`config.mk`:
```
export PLATFORM = ihp-sg13g2
export DESIGN_NAME = audio_clip_streamer
export DESIGN_NICKNAME = d
export VERILOG_FILES = /design/src/rtl/audio_clip_streamer.sv
export SDC_FILE = /design/constraint.sdc
export NUM_CORES = 1
export LEC_CHECK = 0
export BUFFER_PORTS_ARGS = -buffer_cell sg13g2_buf_4
export CAP_MARGIN = 5
export CORE_ASPECT_RATIO = 2
export CORE_MARGIN = 35
export CORE_UTILIZATION = 59
export DETAILED_ROUTE_END_ITERATION = 16
export PLACE_DENSITY = 0.85
export SYNTH_ARGS = -nofsm -noshare
export SYNTH_HDL_FRONTEND = slang
export SYNTH_SLANG_ARGS = --single-unit
```
`constraint.sdc`:
```
create_clock -name sysclock -period 2.2 [get_ports sysclock]
set_input_delay 0.22 -clock sysclock [delete_from_list [all_inputs] [get_ports sysclock]]
set_output_delay 0.22 -clock sysclock [all_outputs]
set_load 0.01 [all_outputs]
```
`src/rtl/audio_clip_streamer.sv`:
```
`default_nettype none
// +----------------------------------------------------------------------------+
// | Module      : audio_clip_streamer                                          |
// | Description : Streams one clip (base + length) from a synchronous sample   |
// |               memory at a programmable sample rate. Supports one-shot or   |
// |               loop playback, abort, and a valid/ready output handshake.    |
// | Revision    : 1.0 - initial release                                        |
// +----------------------------------------------------------------------------+
module audio_clip_streamer #(
  parameter int DATA_W   = 8,
  parameter int ADDR_W   = 17,
  parameter int TICK_DIV = 2268
) (
  input  logic              sysclock,
  input  logic              sysreset,
  input  logic              start,
  input  logic              stop,
  input  logic [ADDR_W-1:0] clip_base,
  input  logic [ADDR_W-1:0] clip_len,
  input  logic              loop_en,
  output logic              mem_re,
  output logic [ADDR_W-1:0] mem_addr,
  input  logic [DATA_W-1:0] mem_rdata,
  output logic [DATA_W-1:0] sample_out,
  output logic              sample_valid,
  input  logic              sample_ready,
  output logic              busy,
  output logic              done,
  output logic              overrun
);

  localparam int                c_cnt_w     = (TICK_DIV > 1) ? $clog2(TICK_DIV) : 1;
  localparam logic [c_cnt_w-1:0] c_tick_last = c_cnt_w'(TICK_DIV - 1);

  typedef enum logic [2:0] {
    S_IDLE      = 3'd0,
    S_WAIT_TICK = 3'd1,
    S_READ      = 3'd2,
    S_CAPTURE   = 3'd3,
    S_HOLD      = 3'd4
  } state_t;

  state_t              state_q, state_d;
  logic [c_cnt_w-1:0]  cnt_q, cnt_d;
  logic [ADDR_W-1:0]   offset_q, offset_d;
  logic [ADDR_W-1:0]   base_q, base_d;
  logic [ADDR_W-1:0]   len_q, len_d;
  logic                loop_q, loop_d;
  logic                pending_q, pending_d;
  logic                overrun_q, overrun_d;
  logic                mem_re_q, mem_re_d;
  logic [ADDR_W-1:0]   mem_addr_q, mem_addr_d;
  logic [DATA_W-1:0]   sample_out_q, sample_out_d;
  logic                sample_valid_q, sample_valid_d;
  logic                done_q, done_d;

  logic                w_tick;
  logic [ADDR_W-1:0]   w_last_off;

  // The sample-period tick only exists while a clip is active
  assign w_tick     = (state_q != S_IDLE) && (cnt_q == c_tick_last);
  assign w_last_off = len_q - ADDR_W'(1);

  // Next-state and next-output computation for the playback engine
  always_comb begin
    state_d        = state_q;
    cnt_d          = cnt_q;
    offset_d       = offset_q;
    base_d         = base_q;
    len_d          = len_q;
    loop_d         = loop_q;
    pending_d      = pending_q;
    overrun_d      = overrun_q;
    mem_re_d       = 1'b0;
    mem_addr_d     = mem_addr_q;
    sample_out_d   = sample_out_q;
    sample_valid_d = sample_valid_q;
    done_d         = 1'b0;

    // Sample-period counter free-runs while busy, wrapping at TICK_DIV-1
    if (state_q != S_IDLE) begin
      cnt_d = (cnt_q == c_tick_last) ? '0 : cnt_q + 1'b1;
    end

    // A tick that cannot be served now is remembered once; a second one is lost
    if (w_tick && (state_q != S_WAIT_TICK)) begin
      if (pending_q) begin
        overrun_d = 1'b1;
      end else begin
        pending_d = 1'b1;
      end
    end

    case (state_q)
      S_IDLE: begin
        cnt_d     = '0;
        pending_d = 1'b0;
        if (start) begin
          if (clip_len != '0) begin
            base_d    = clip_base;
            len_d     = clip_len;
            loop_d    = loop_en;
            offset_d  = '0;
            overrun_d = 1'b0;
            state_d   = S_WAIT_TICK;
          end else begin
            // Empty clip finishes immediately without touching memory
            done_d = 1'b1;
          end
        end
      end

      S_WAIT_TICK: begin
        if (w_tick || pending_q) begin
          pending_d  = 1'b0;
          mem_re_d   = 1'b1;
          mem_addr_d = base_q + offset_q;
          state_d    = S_READ;
        end
      end

      S_READ: begin
        state_d = S_CAPTURE;
      end

      S_CAPTURE: begin
        sample_out_d   = mem_rdata;
        sample_valid_d = 1'b1;
        state_d        = S_HOLD;
      end

      S_HOLD: begin
        if (sample_valid_q && sample_ready) begin
          sample_valid_d = 1'b0;
          if (offset_q != w_last_off) begin
            offset_d = offset_q + 1'b1;
            state_d  = S_WAIT_TICK;
          end else if (loop_q) begin
            offset_d = '0;
            state_d  = S_WAIT_TICK;
          end else begin
            done_d       = 1'b1;
            sample_out_d = '0;
            cnt_d        = '0;
            pending_d    = 1'b0;
            state_d      = S_IDLE;
          end
        end
      end

      default: begin
        state_d = S_IDLE;
      end
    endcase

    // Abort wins over every other event while busy; overrun is kept for inspection
    if (stop && (state_q != S_IDLE)) begin
      state_d        = S_IDLE;
      cnt_d          = '0;
      pending_d      = 1'b0;
      overrun_d      = overrun_q;
      mem_re_d       = 1'b0;
      sample_valid_d = 1'b0;
      sample_out_d   = '0;
      done_d         = 1'b0;
    end
  end

  // State and output registers with synchronous reset
  always_ff @(posedge sysclock) begin
    if (sysreset) begin
      state_q        <= S_IDLE;
      cnt_q          <= '0;
      offset_q       <= '0;
      base_q         <= '0;
      len_q          <= '0;
      loop_q         <= 1'b0;
      pending_q      <= 1'b0;
      overrun_q      <= 1'b0;
      mem_re_q       <= 1'b0;
      mem_addr_q     <= '0;
      sample_out_q   <= '0;
      sample_valid_q <= 1'b0;
      done_q         <= 1'b0;
    end else begin
      state_q        <= state_d;
      cnt_q          <= cnt_d;
      offset_q       <= offset_d;
      base_q         <= base_d;
      len_q          <= len_d;
      loop_q         <= loop_d;
      pending_q      <= pending_d;
      overrun_q      <= overrun_d;
      mem_re_q       <= mem_re_d;
      mem_addr_q     <= mem_addr_d;
      sample_out_q   <= sample_out_d;
      sample_valid_q <= sample_valid_d;
      done_q         <= done_d;
    end
  end

  assign busy         = (state_q != S_IDLE);
  assign mem_re       = mem_re_q;
  assign mem_addr     = mem_addr_q;
  assign sample_out   = sample_out_q;
  assign sample_valid = sample_valid_q;
  assign done         = done_q;
  assign overrun      = overrun_q;

endmodule
`default_nettype wire

```
* Word level (Yosys, flattened, before mapping) *
Index checks and enable logic that the tools add are counted.

word-level totals
  bits of input ports = 48
  register bits after elaboration = 97
  output and inout bits = 30

operators by class
  eq/ne operators = 14
  $add $sub $neg = 4
  bitwise logic cells = 1
  reductions and logical operators = 18
  multiplexer cells = 43

operator list
  operator               number
  $mux 17                5
  $mux 12                5
  $pmux 17 s2            1
  $mux 8                 3
  $pmux 12 s2            1
  $mux 1                 19
  $add 17x1->17 const B  1
  $add 17x17->17         1
  $ne 17x17->1           1
  $reduce_bool 17->1     1
  $sub 17x1->17 const B  1
  $pmux 8 s2             1
  $pmux 3 s5             1
  $add 12x1->12 const B  1
  $eq 12x12->1 const B   1
  $mux 3                 4
  $ne 2x2->1 const B     6
  $reduce_and 4->1       2
  $eq 3x2->1 const B     2
  $reduce_and 5->1       1
  $logic_and 1x1->1      4
  $pmux 1 s2             2
  $reduce_and 2->1       2
  $reduce_bool 2->1      2
  other kinds (12)       12

* Logic depth before layout (Yosys ltp) *
Gate-level depths: netlist (run 1).

  depth in word-level cells = 8
  gate-level depth with buffers = 13
  mapped depth without buffers = 10

* Worst setup path before layout (run 1) *
OpenSTA, ideal clock, no wires.

  path type = reg2reg
  start point = register len_q[0]
  end point = register offset_q[13]
  library setup time = 0.118 ns
  stages on the path, launching flop included = 13
  required time = 2.082 ns
  clock period less this slack = 1.948 ns
  arrival = 1.830 ns
  slack = 0.252 ns
  path buffers = 2
  path through = dfrbpq_1 or4_1 buf_4 nor4_2 nand4_1 and3_1 o21ai_1 a21oi_2 a21o_1 buf_8 nor3_2 nand3_1 mux2_1

between the ends
  word-level cells in the longest chain between the ends = 5
  elaborated cells between the ends (all ways) = 7
  classes of those cells = add/sub: 1; eq/ne: 2; mux: 3; reduce/logical: 1

RTL lines
  element                 line  source
  start, declared         47    logic [ADDR_W-1:0] len_q, len_d;
  start signal, assigned  190   len_q <= len_d;
  $sub 17x1->17 *         62    assign w_last_off = len_q - ADDR_W'(1);
  $ne 17x17->1 *          135   if (offset_q != w_last_off) begin
  $mux 17                 135
  $mux 17                 133   if (sample_valid_q && sample_ready) begin
  $pmux 17 s2             94    case (state_q)
  end signal, assigned    188   offset_q <= offset_d;
  end, declared           45    logic [ADDR_W-1:0] offset_q, offset_d;

Mark *: on every way between the ends. The rest lies on a longest branch, timed or not. The select of a mux whose other input is x is not followed.
A chain may end at the register's enable or synchronous reset.

* Worst setup path after layout (run 1) *
  start point = register len_q[2]
  end point = register offset_q[13]

Same word-level chain as after synthesis.

==> run metrics, run 1 <==
result of the run=finished with violations; violated checks=max-fanout violations; number of antenna-violating nets in the routed design=0; number of buffers on the longest clock path=2; Cell Rows=49; tightest hold margin=0.08205 ns; io pins=78; CP max stage cell=sg13g2_or4_1; CP cell instances=or4_1, nor4_2, nand4_1, and3_1, o21ai_1, a21oi_2, a21o_1, nor3_2, nand3_1, mux2_1; power after layout=4.432 mW; nature of the critical path startpoint=register; total cell area at the placement stage=12410 sq um; Finish-stage setup viols=0; most common cell after layout, fill and taps aside=sg13g2_nand2_1; number of max-fanout violations in the final report=1; share of the core filled with cells in the final layout=75.62%; total Metal4 wirelength after detailed routing=1929 um; actual slew at the worst max-slew pin=0.5131 ns; antenna violations before repair=0; YS warnings=1; TritonCTS clock tree=built; register-to-register path setup slack=0.08 ns; headroom to the max-slew limit=79.54%; root buffer cell=sg13g2_buf_8; clock slew at reported path FFs=0.03 ns; maximum vdd drop=4.541 mV; number of sinks driven by the clock tree=97; worst setup slack after layout=0.08043 ns; number of I/O port buffers=77; PwrDens=332.9 nW/um^2; initial core utilization=60.64%; reg-to-reg endpoint=offset_q[13]; ant diodes=0; first-iteration detailed-routing DRC count=340; logic depth of the worst register-to-register path=10; post-synth cell types=36; mean area per synthesized cell=14.89 sq um; hold path cells=3; Worst Path Required=2.39 ns; DRC errors left=0; top flip-flop cell by instance count after synthesis=sg13g2_dfrbpq_1; launch point of the worst reg-to-reg path=len_q[2]; capturing instance or port of the critical path=offset_q[13]; tap cell count=0; Die Y-Extent=260.2 um; share of post-route cells with drive strength above 1=12.76%; Worst Skew=0.01254 ns; core area=17600 sq um; type of the most critical hold path=in -> reg; placed wire-length estimate=18410 um; number of instances in the synthesized netlist=717; final worst path period need=2.120 ns; routed wire length=23170 um; number of buffers created by CTS=17; Initial DRT Pass Iterations=4; setup repair after global routing missed its margin=true; all-layer global routing usage=7.325%; biggest fanout along the worst timing path=5; synthesized cell area=10670 sq um; number of fillers in the final layout=762; total number of vias=5482; wire length the detailed router placed on Metal2=12770 um; Detail Route Metal3 WL=8464 um; highest achievable clock rate=471.8 MHz; final estimated routing congestion in global placement=0.5419; crit-path max cell delay=0.26 ns; kind of end point of the critical path=register; data arrival at the endpoint of the critical path=2.31 ns; Final Hold Violating Endpoints=0; ratio of routed vias to standard cells=5.926; global-route wire length before repair=35520 um; insertion delay of the later-clocked pin in the worst-skew pair=0.30 ns; count of state elements after synthesis=97; portion of the clock cycle consumed by the worst path in the final layout=96.34%; area growth from synthesis to final layout=24.72%; Maximum Capacitance Violations=0; Static Leak=356.0 nW; Setup crit start=len_q[2]; die area=42960 sq um; worst slack at placement=0.03809 ns; vias in the first global route=5166; average routed wire per standard cell=25.05 um; final design area excluding fillers=13310 sq um; Post-layout nets=960; Congestion Overflow GR=0; die width=165.1 um; maximum number of pins on one net before global-route repair=17; Setup CP Type=reg -> reg; commonest cells after routing, fill and taps aside=158 x sg13g2_nand2_1, 97 x sg13g2_dfrbpq_1, 97 x sg13g2_tiehi, 79 x sg13g2_buf_4, 70 x sg13g2_nor2_1; fraction of the yosys area taken by sequential cells=44.52%; number of pins exceeding their max-slew limit in the final report=0; number of levels in the clock H-tree=4
what timing repair did:
| item | 4_1_cts | 5_1_grt |
|---|---|---|
| resized for setup | 0 | 4 |
| setup buffers | 0 | 6 |
| hold buffers | 0 | 0 |
| endpoints found under the setup margin | 0 | 34 |
layer usage:
metal	GRT usage (%)	vias to the layer above	part of all wire [%]
Metal2	20.24	2436	55
Metal4	0.6122	2	8.3
Metal5	0	-	0.026
Metal1	-	2779	-
Metal3	9.499	265	37
critical path: cells and delay by family (launching register included):
kind | cells | cell delay [ns]
muxes | 1 | 0.16
DFF | 1 | 0.21
AOI/OAI and AO/OA | 3 | 0.47
and+or+nand+nor | 6 | 1.17
how the worst min path moves through the flow:
stage	from	to	slack [ns]
detailed placement	cnt_q[0]	cnt_q[0]	0.28
finish	mem_rdata[1]	sample_out[1]	0.08
CTS	mem_rdata[1]	sample_out[1]	0.06
global route	mem_rdata[1]	sample_out[1]	0.05
global placement	cnt_q[0]	cnt_q[0]	0.27
floorplan	cnt_q[0]	cnt_q[0]	0.26
cells by family after synthesis:
logic type	synth area share (%)
and+or+nand+nor	26.76
AOI/OAI and AO/OA	11.90
muxes	1.190
buffers and inverters	6.052
DFF	44.52
xor gates and xnor gates	9.519
other	0.06799
state kept, by name, indices dropped and copies added, names as in the netlist, 3 cells and up:
name / count
base_q: 17
cnt_q: 12
mem_addr: 17
sample_out: 8
offset_q: 17
len_q: 17
state_q: 3
report_power, final:
part / internal (mW) / switching (mW)
registers: 2.44 / 0.0324
clock network: 1.11 / 0.546
logic: 0.141 / 0.167
area by class of cell:
cell class | count | area [sq um] | area share, %
clock buffer | 17 | 749.3 | 5.629
clock inverter | 15 | 81.65 | 0.6133
inverter | 19 | 103.4 | 0.7769
multi-input combinational | 545 | 5291 | 39.74
sequential | 97 | 4752 | 35.70
tie | 97 | 704.0 | 5.288
timing repair buffer | 135 | 1631 | 12.25
synth_stat cells (10+ instances only):
cell / instances / share of area, %
sg13g2_nand2_1: 158 / 11
sg13g2_a22oi_1: 10 / 1.0
sg13g2_buf_1: 33 / 2.2
sg13g2_a21o_1: 11 / 1.3
sg13g2_nand4_1: 14 / 1.4
sg13g2_nor2_1: 70 / 4.8
sg13g2_xnor2_1: 48 / 6.5
sg13g2_xor2_1: 22 / 3.0
sg13g2_and2_1: 13 / 1.1
sg13g2_nand3_1: 16 / 1.4
sg13g2_o21ai_1: 35 / 3.0
sg13g2_a21oi_1: 68 / 5.8
sg13g2_inv_1: 19 / 0.97
sg13g2_nor3_1: 11 / 0.93
sg13g2_nor4_1: 11 / 1.1
sg13g2_and3_1: 15 / 1.8
sg13g2_dfrbpq_1: 97 / 45
sg13g2_buf_4: 11 / 1.5
metrics by stage:
| step | TNS, ns | instances |
|---|---|---|
| 3_5_place_dp | 0 | 888 |
| 5_1_grt | -0.08924 | 925 |
| 3_3_place_gp | 0 | 888 |
| 6_report | 0 | 925 |
| 4_1_cts | 0 | 920 |
| 2_1_floorplan | 0 | 813 |
No activity file was read; power rests on OpenSTA's default activity.
==> run 2, diff against run 1 <==
CORE_ASPECT_RATIO = 1.4   (was 2)
==> run metrics, run 2 (synthesis results as in run 1) <==
clock slew at reported path FFs=0.03 ns (about the same); Setup Total Neg Slack=-0.01987 ns (was 0 ns); ratio of routed vias to standard cells=5.982 (was 5.926); tap cell count=0 (unchanged); all-layer global routing usage=7.243% (was 7.325%); share of post-route cells with drive strength above 1=12.35% (was 12.76%); hold-fix buffers at CTS=0 (unchanged); total area of multi-input combinational cells=5282 sq um (was 5291 sq um); total Metal4 wirelength after detailed routing=1583 um (was 1929 um); Initial DRT Pass Iterations=4 (unchanged); post-route insts no fill=923 (was 925); worst slack at placement=0.01132 ns (was 0.03809 ns); first-iteration detailed-routing DRC count=360 (was 340); final worst path period need=2.213 ns (was 2.120 ns); PwrDens=334.6 nW/um^2 (was 332.9 nW/um^2); routed wire length=22940 um (was 23170 um); portion of the clock cycle consumed by the worst path in the final layout=100.6% (was 96.34%); Post-layout nets=958 (was 960); core area=17560 sq um (was 17600 sq um); ant diodes=0 (unchanged); root buffer cell=sg13g2_buf_8 (unchanged); io pins=78 (unchanged); tightest hold margin=0.07947 ns (was 0.08205 ns); die width=183.7 um (was 165.1 um); average routed wire per standard cell=24.85 um (was 25.05 um); violated checks=max-fanout violations, negative setup slack (was max-fanout violations); power after layout=4.424 mW (was 4.432 mW); Static Leak=354.3 nW (was 356.0 nW); total number of vias=5521 (was 5482); maximum number of pins on one net before global-route repair=17 (unchanged); final estimated routing congestion in global placement=0.5387 (was 0.5419); highest achievable clock rate=451.9 MHz (was 471.8 MHz); DRC errors left=0 (unchanged); Maximum Capacitance Violations=0 (unchanged); result of the run=finished with violations (unchanged); TritonCTS clock tree=built (unchanged); Detail Route Metal3 WL=8279 um (was 8464 um); area growth from synthesis to final layout=23.88% (was 24.72%); Worst Path Required=2.38 ns (was 2.39 ns); wire length the detailed router placed on Metal2=13060 um (was 12770 um); Final Hold Violating Endpoints=0 (unchanged); number of antenna-violating nets in the routed design=0 (unchanged); Congestion Overflow GR=0 (unchanged); number of max-fanout violations in the final report=1 (unchanged); Setup CP Type=reg -> reg (unchanged); worst setup slack after layout=-0.01291 ns (was 0.08043 ns); dpl cells=877 (was 888); total cell area at the placement stage=12260 sq um (was 12410 sq um); data arrival at the endpoint of the critical path=2.39 ns (was 2.31 ns); biggest fanout along the worst timing path=6 (was 5); antenna violations before repair=0 (unchanged); number of fillers in the final layout=769 (was 762); maximum vdd drop=4.504 mV (was 4.541 mV); initial core utilization=60.80% (was 60.64%); number of buffers on the longest clock path=2 (unchanged); type of the most critical hold path=in -> reg (unchanged); global-route wire length before repair=35440 um (was 35520 um); most common cell after layout, fill and taps aside=sg13g2_nand2_1 (unchanged); nature of the critical path startpoint=register (unchanged); insertion delay of the later-clocked pin in the worst-skew pair=0.30 ns (about the same); number of sinks driven by the clock tree=97 (unchanged); final design area excluding fillers=13220 sq um (was 13310 sq um); number of I/O port buffers=77 (unchanged); kind of end point of the critical path=register (unchanged); headroom to the max-slew limit=82.17% (was 79.54%); Cell Rows=41 (was 49); actual slew at the worst max-slew pin=0.4470 ns (was 0.5131 ns); placed wire-length estimate=18040 um (was 18410 um); share of the core filled with cells in the final layout=75.32% (was 75.62%); Die Y-Extent=229.2 um (was 260.2 um); Seq. cell area=4752 sq um (unchanged); Finish-stage setup viols=3 (was 0); Worst Skew=0.01092 ns (was 0.01254 ns); vias in the first global route=5277 (was 5166); number of buffers created by CTS=17 (unchanged); number of levels in the clock H-tree=4 (unchanged); commonest cells after routing, fill and taps aside=158 x sg13g2_nand2_1, 97 x sg13g2_dfrbpq_1, 97 x sg13g2_tiehi, 79 x sg13g2_buf_4, 70 x sg13g2_nor2_1 (unchanged); die area=42090 sq um (was 42960 sq um); number of pins exceeding their max-slew limit in the final report=0 (unchanged)
-- run 2: routing by layer --
metal   track usage (%)  vias to the layer above  part of all wire, %
Metal5                0                        -                0.061
Metal4           0.1467                        2                  6.9
Metal3            9.440                      249                   36
Metal2            20.66                     2498                   57
Metal1                -                     2772                    -
-- run 2: critical path, stage by stage (launching register included) --
cell,delay (ns)
sg13g2_dfrbpq_1,0.21
sg13g2_or4_1,0.28
sg13g2_nor4_2,0.26
sg13g2_nand3_1,0.14
sg13g2_buf_2,0.12
sg13g2_xor2_1,0.10
sg13g2_nand3b_1,0.12
sg13g2_a221oi_1,0.19
sg13g2_buf_2,0.14
sg13g2_and4_2,0.20
sg13g2_o21ai_1,0.10
sg13g2_nand3_1,0.08
sg13g2_buf_4,0.12
sg13g2_nor2_1,0.05
-- run 2: path summary, 6_finish.rpt --
kind                      from            end  slack, ns  cells after the start
setup reg to reg      len_q[1]       cnt_q[3]      -0.01                     13
hold / removal    mem_rdata[0]  sample_out[0]       0.08                      3
setup / recovery      len_q[1]       cnt_q[3]      -0.01                     13
hold reg to reg   mem_addr[15]   mem_addr[15]       0.30                      2
-- run 2: area by class of cell --
cell class	instances	share of cell area, %
Multi-Input combinational cell	545	39.94
Sequential cell	97	35.94
Timing Repair Buffer	133	11.73
Clock buffer	17	5.667
Tie cell	97	5.324
Inverter	19	0.7821
Clock inverter	15	0.6175
-- run 2: power by group --
| group | internal [mW] | switching (mW) |
|---|---|---|
| sequential | 2.44 | 0.0327 |
| clock | 1.11 | 0.545 |
| combinational | 0.134 | 0.168 |
| total | 3.68 | 0.746 |
-- run 2: repair_timing --
| action | CTS | global route |
|---|---|---|
| setup buffers | 0 | 14 |
| endpoints found under the setup margin | 19 | 37 |
| gates resized for setup | 0 | 5 |
| pin swaps | 3 | 12 |
| cloned | 0 | 0 |
==> run 3, diff against run 2 <==
CAP_MARGIN = 10   (was 5)
REMOVE_ABC_BUFFERS = 1   (was unset)
TNS_END_PERCENT = 20   (was unset)
==> run metrics, run 3 (synthesis results as in run 1) <==
Maximum Capacitance Violations=0 (unchanged); most common cell after layout, fill and taps aside=sg13g2_nand2_1 (unchanged); violated checks=max-fanout violations (was max-fanout violations, negative setup slack); number of levels in the clock H-tree=4 (unchanged); crit-path max cell delay=0.25 ns (was 0.28 ns); routed wire length=22400 um (was 22940 um); area growth from synthesis to final layout=24.04% (was 23.88%); ant diodes=0 (unchanged); antenna violations before repair=0 (unchanged); placed wire-length estimate=18010 um (was 18040 um); io pins=78 (unchanged); Cell Rows=41 (unchanged); final estimated routing congestion in global placement=0.5238 (was 0.5387); nature of the critical path startpoint=register (unchanged); root buffer cell=sg13g2_buf_8 (unchanged); post-route insts no fill=924 (was 923); share of post-route cells with drive strength above 1=12.45% (was 12.35%); Congestion Overflow GR=0 (unchanged); die area=42090 sq um (unchanged); maximum number of pins on one net before global-route repair=17 (unchanged); number of buffers created by CTS=17 (unchanged); number of antenna-violating nets in the routed design=0 (unchanged); all-layer global routing usage=7.146% (was 7.243%); die width=183.7 um (unchanged); commonest cells after routing, fill and taps aside=157 x sg13g2_nand2_1, 97 x sg13g2_dfrbpq_1, 97 x sg13g2_tiehi, 79 x sg13g2_buf_4, 70 x sg13g2_nor2_1 (was 158 x sg13g2_nand2_1, 97 x sg13g2_dfrbpq_1, 97 x sg13g2_tiehi, 79 x sg13g2_buf_4, 70 x sg13g2_nor2_1); clock slew at reported path FFs=0.03 ns (about the same); share of the core filled with cells in the final layout=75.41% (was 75.32%); Worst Skew=0.01773 ns (was 0.01092 ns); PwrDens=334.5 nW/um^2 (was 334.6 nW/um^2); Initial DRT Pass Iterations=5 (was 4); type of the most critical hold path=in -> reg (unchanged); number of pins exceeding their max-slew limit in the final report=0 (unchanged); number of buffers on the longest clock path=2 (unchanged); highest achievable clock rate=471.5 MHz (was 451.9 MHz); dpl cells=878 (was 877); vias in the first global route=5207 (was 5277); first-iteration detailed-routing DRC count=301 (was 360); Post-layout nets=959 (was 958); number of I/O port buffers=77 (unchanged); power after layout=4.428 mW (was 4.424 mW); DRC errors left=0 (unchanged); biggest fanout along the worst timing path=7 (was 6); Worst Path Required=2.37 ns (was 2.38 ns); number of max-fanout violations in the final report=1 (unchanged); final worst path period need=2.121 ns (was 2.213 ns); CP max stage cell=sg13g2_or4_1 (unchanged); Final Hold Violating Endpoints=0 (unchanged); maximum vdd drop=12.29 mV (was 4.504 mV); Finish-stage setup viols=0 (was 3); TritonCTS clock tree=built (unchanged); initial core utilization=60.80% (unchanged); Setup CP Type=reg -> reg (unchanged); tap cell count=0 (unchanged); kind of end point of the critical path=register (unchanged); number of sinks driven by the clock tree=97 (unchanged); Static Leak=355.6 nW (was 354.3 nW); headroom to the max-slew limit=81.59% (was 82.17%); Setup Total Neg Slack=0 ns (was -0.01987 ns); insertion delay of the later-clocked pin in the worst-skew pair=0.31 ns (was 0.30 ns); core area=17560 sq um (unchanged); portion of the clock cycle consumed by the worst path in the final layout=96.40% (was 100.6%); total number of vias=5382 (was 5521); data arrival at the endpoint of the critical path=2.30 ns (was 2.39 ns); result of the run=finished with violations (unchanged); actual slew at the worst max-slew pin=0.4616 ns (was 0.4470 ns); ratio of routed vias to standard cells=5.825 (was 5.982); global-route wire length before repair=34420 um (was 35440 um); Die Y-Extent=229.2 um (unchanged); average routed wire per standard cell=24.24 um (was 24.85 um); tightest hold margin=0.07752 ns (was 0.07947 ns); CP cell instances=or4_1, buf_1, or4_1, nor4_2, mux2_1, nand2_1, a221oi_1, a21o_2, buf_2, nor2_1, xnor2_1, nor2_1 (was or4_1, nor4_2, nand3_1, buf_2, xor2_1, nand3b_1, a221oi_1, buf_2, and4_2, o21ai_1, nand3_1, buf_4, nor2_1)
[run 3: path summary, 6_finish.rpt]
kind,start,end,slack (ns),cells past startpoint
max reg2reg,len_q[1],offset_q[6],0.08,12
max,len_q[1],offset_q[6],0.08,12
min,clip_base[7],base_q[7],0.08,3
min reg2reg,sample_out[4],sample_out[4],0.30,2
[run 3: routing by layer]
layer | vias up | GRT usage [%] | wire length, um
Metal1 | 2775 | - | -
Metal2 | 2426 | 19.95 | 12660
Metal3 | 179 | 9.646 | 8621
Metal5 | - | 0 | 6
Metal4 | 2 | 0.1571 | 1117
[run 3: critical path: cells and delay by family (launching register included)]
| kind | cells | cell delay (ns) |
|---|---|---|
| AOI/OAI and AO/OA | 2 | 0.41 |
| muxes | 1 | 0.15 |
| and+or+nand+nor | 6 | 0.87 |
| DFF | 1 | 0.22 |
| xor gates and xnor gates | 1 | 0.12 |
| buffers and inverters | 2 | 0.23 |
[run 3: report_power, final]
part	switching [mW]	internal, mW	total, mW
clock	0.553	1.11	1.66
combinational	0.164	0.132	0.296
sequential	0.0336	2.44	2.47
total	0.750	3.68	4.43
[run 3: final cells by class]
cell class / count / area [sq um]
clock inverters: 15 / 81.65
fillers: 761 / 4316
repair buffers: 134 / 1557
clock buffers: 17 / 749.3
inverters: 19 / 103.4
multi-input cells: 545 / 5293
tie cells: 97 / 704.0
flip-flops and latches: 97 / 4752
[run 3: what timing repair did]
item                                    CTS  global route
resized for setup                         1             5
endpoints found under the setup margin    1            33
hold buffers                              0             0
setup buffers                             0            14
endpoints found under the hold margin     0             0
pin swaps                                 2             7
[run 3: stage by stage]
step / cell area, sq um / worst slack, ns
floorplan: 10830 / 0.2441
global placement: 12260 / 0.1651
detailed placement: 12270 / 0.01926
CTS: 13110 / 0.03325
global route: 13240 / -0.04088
finish: 13240 / 0.07914
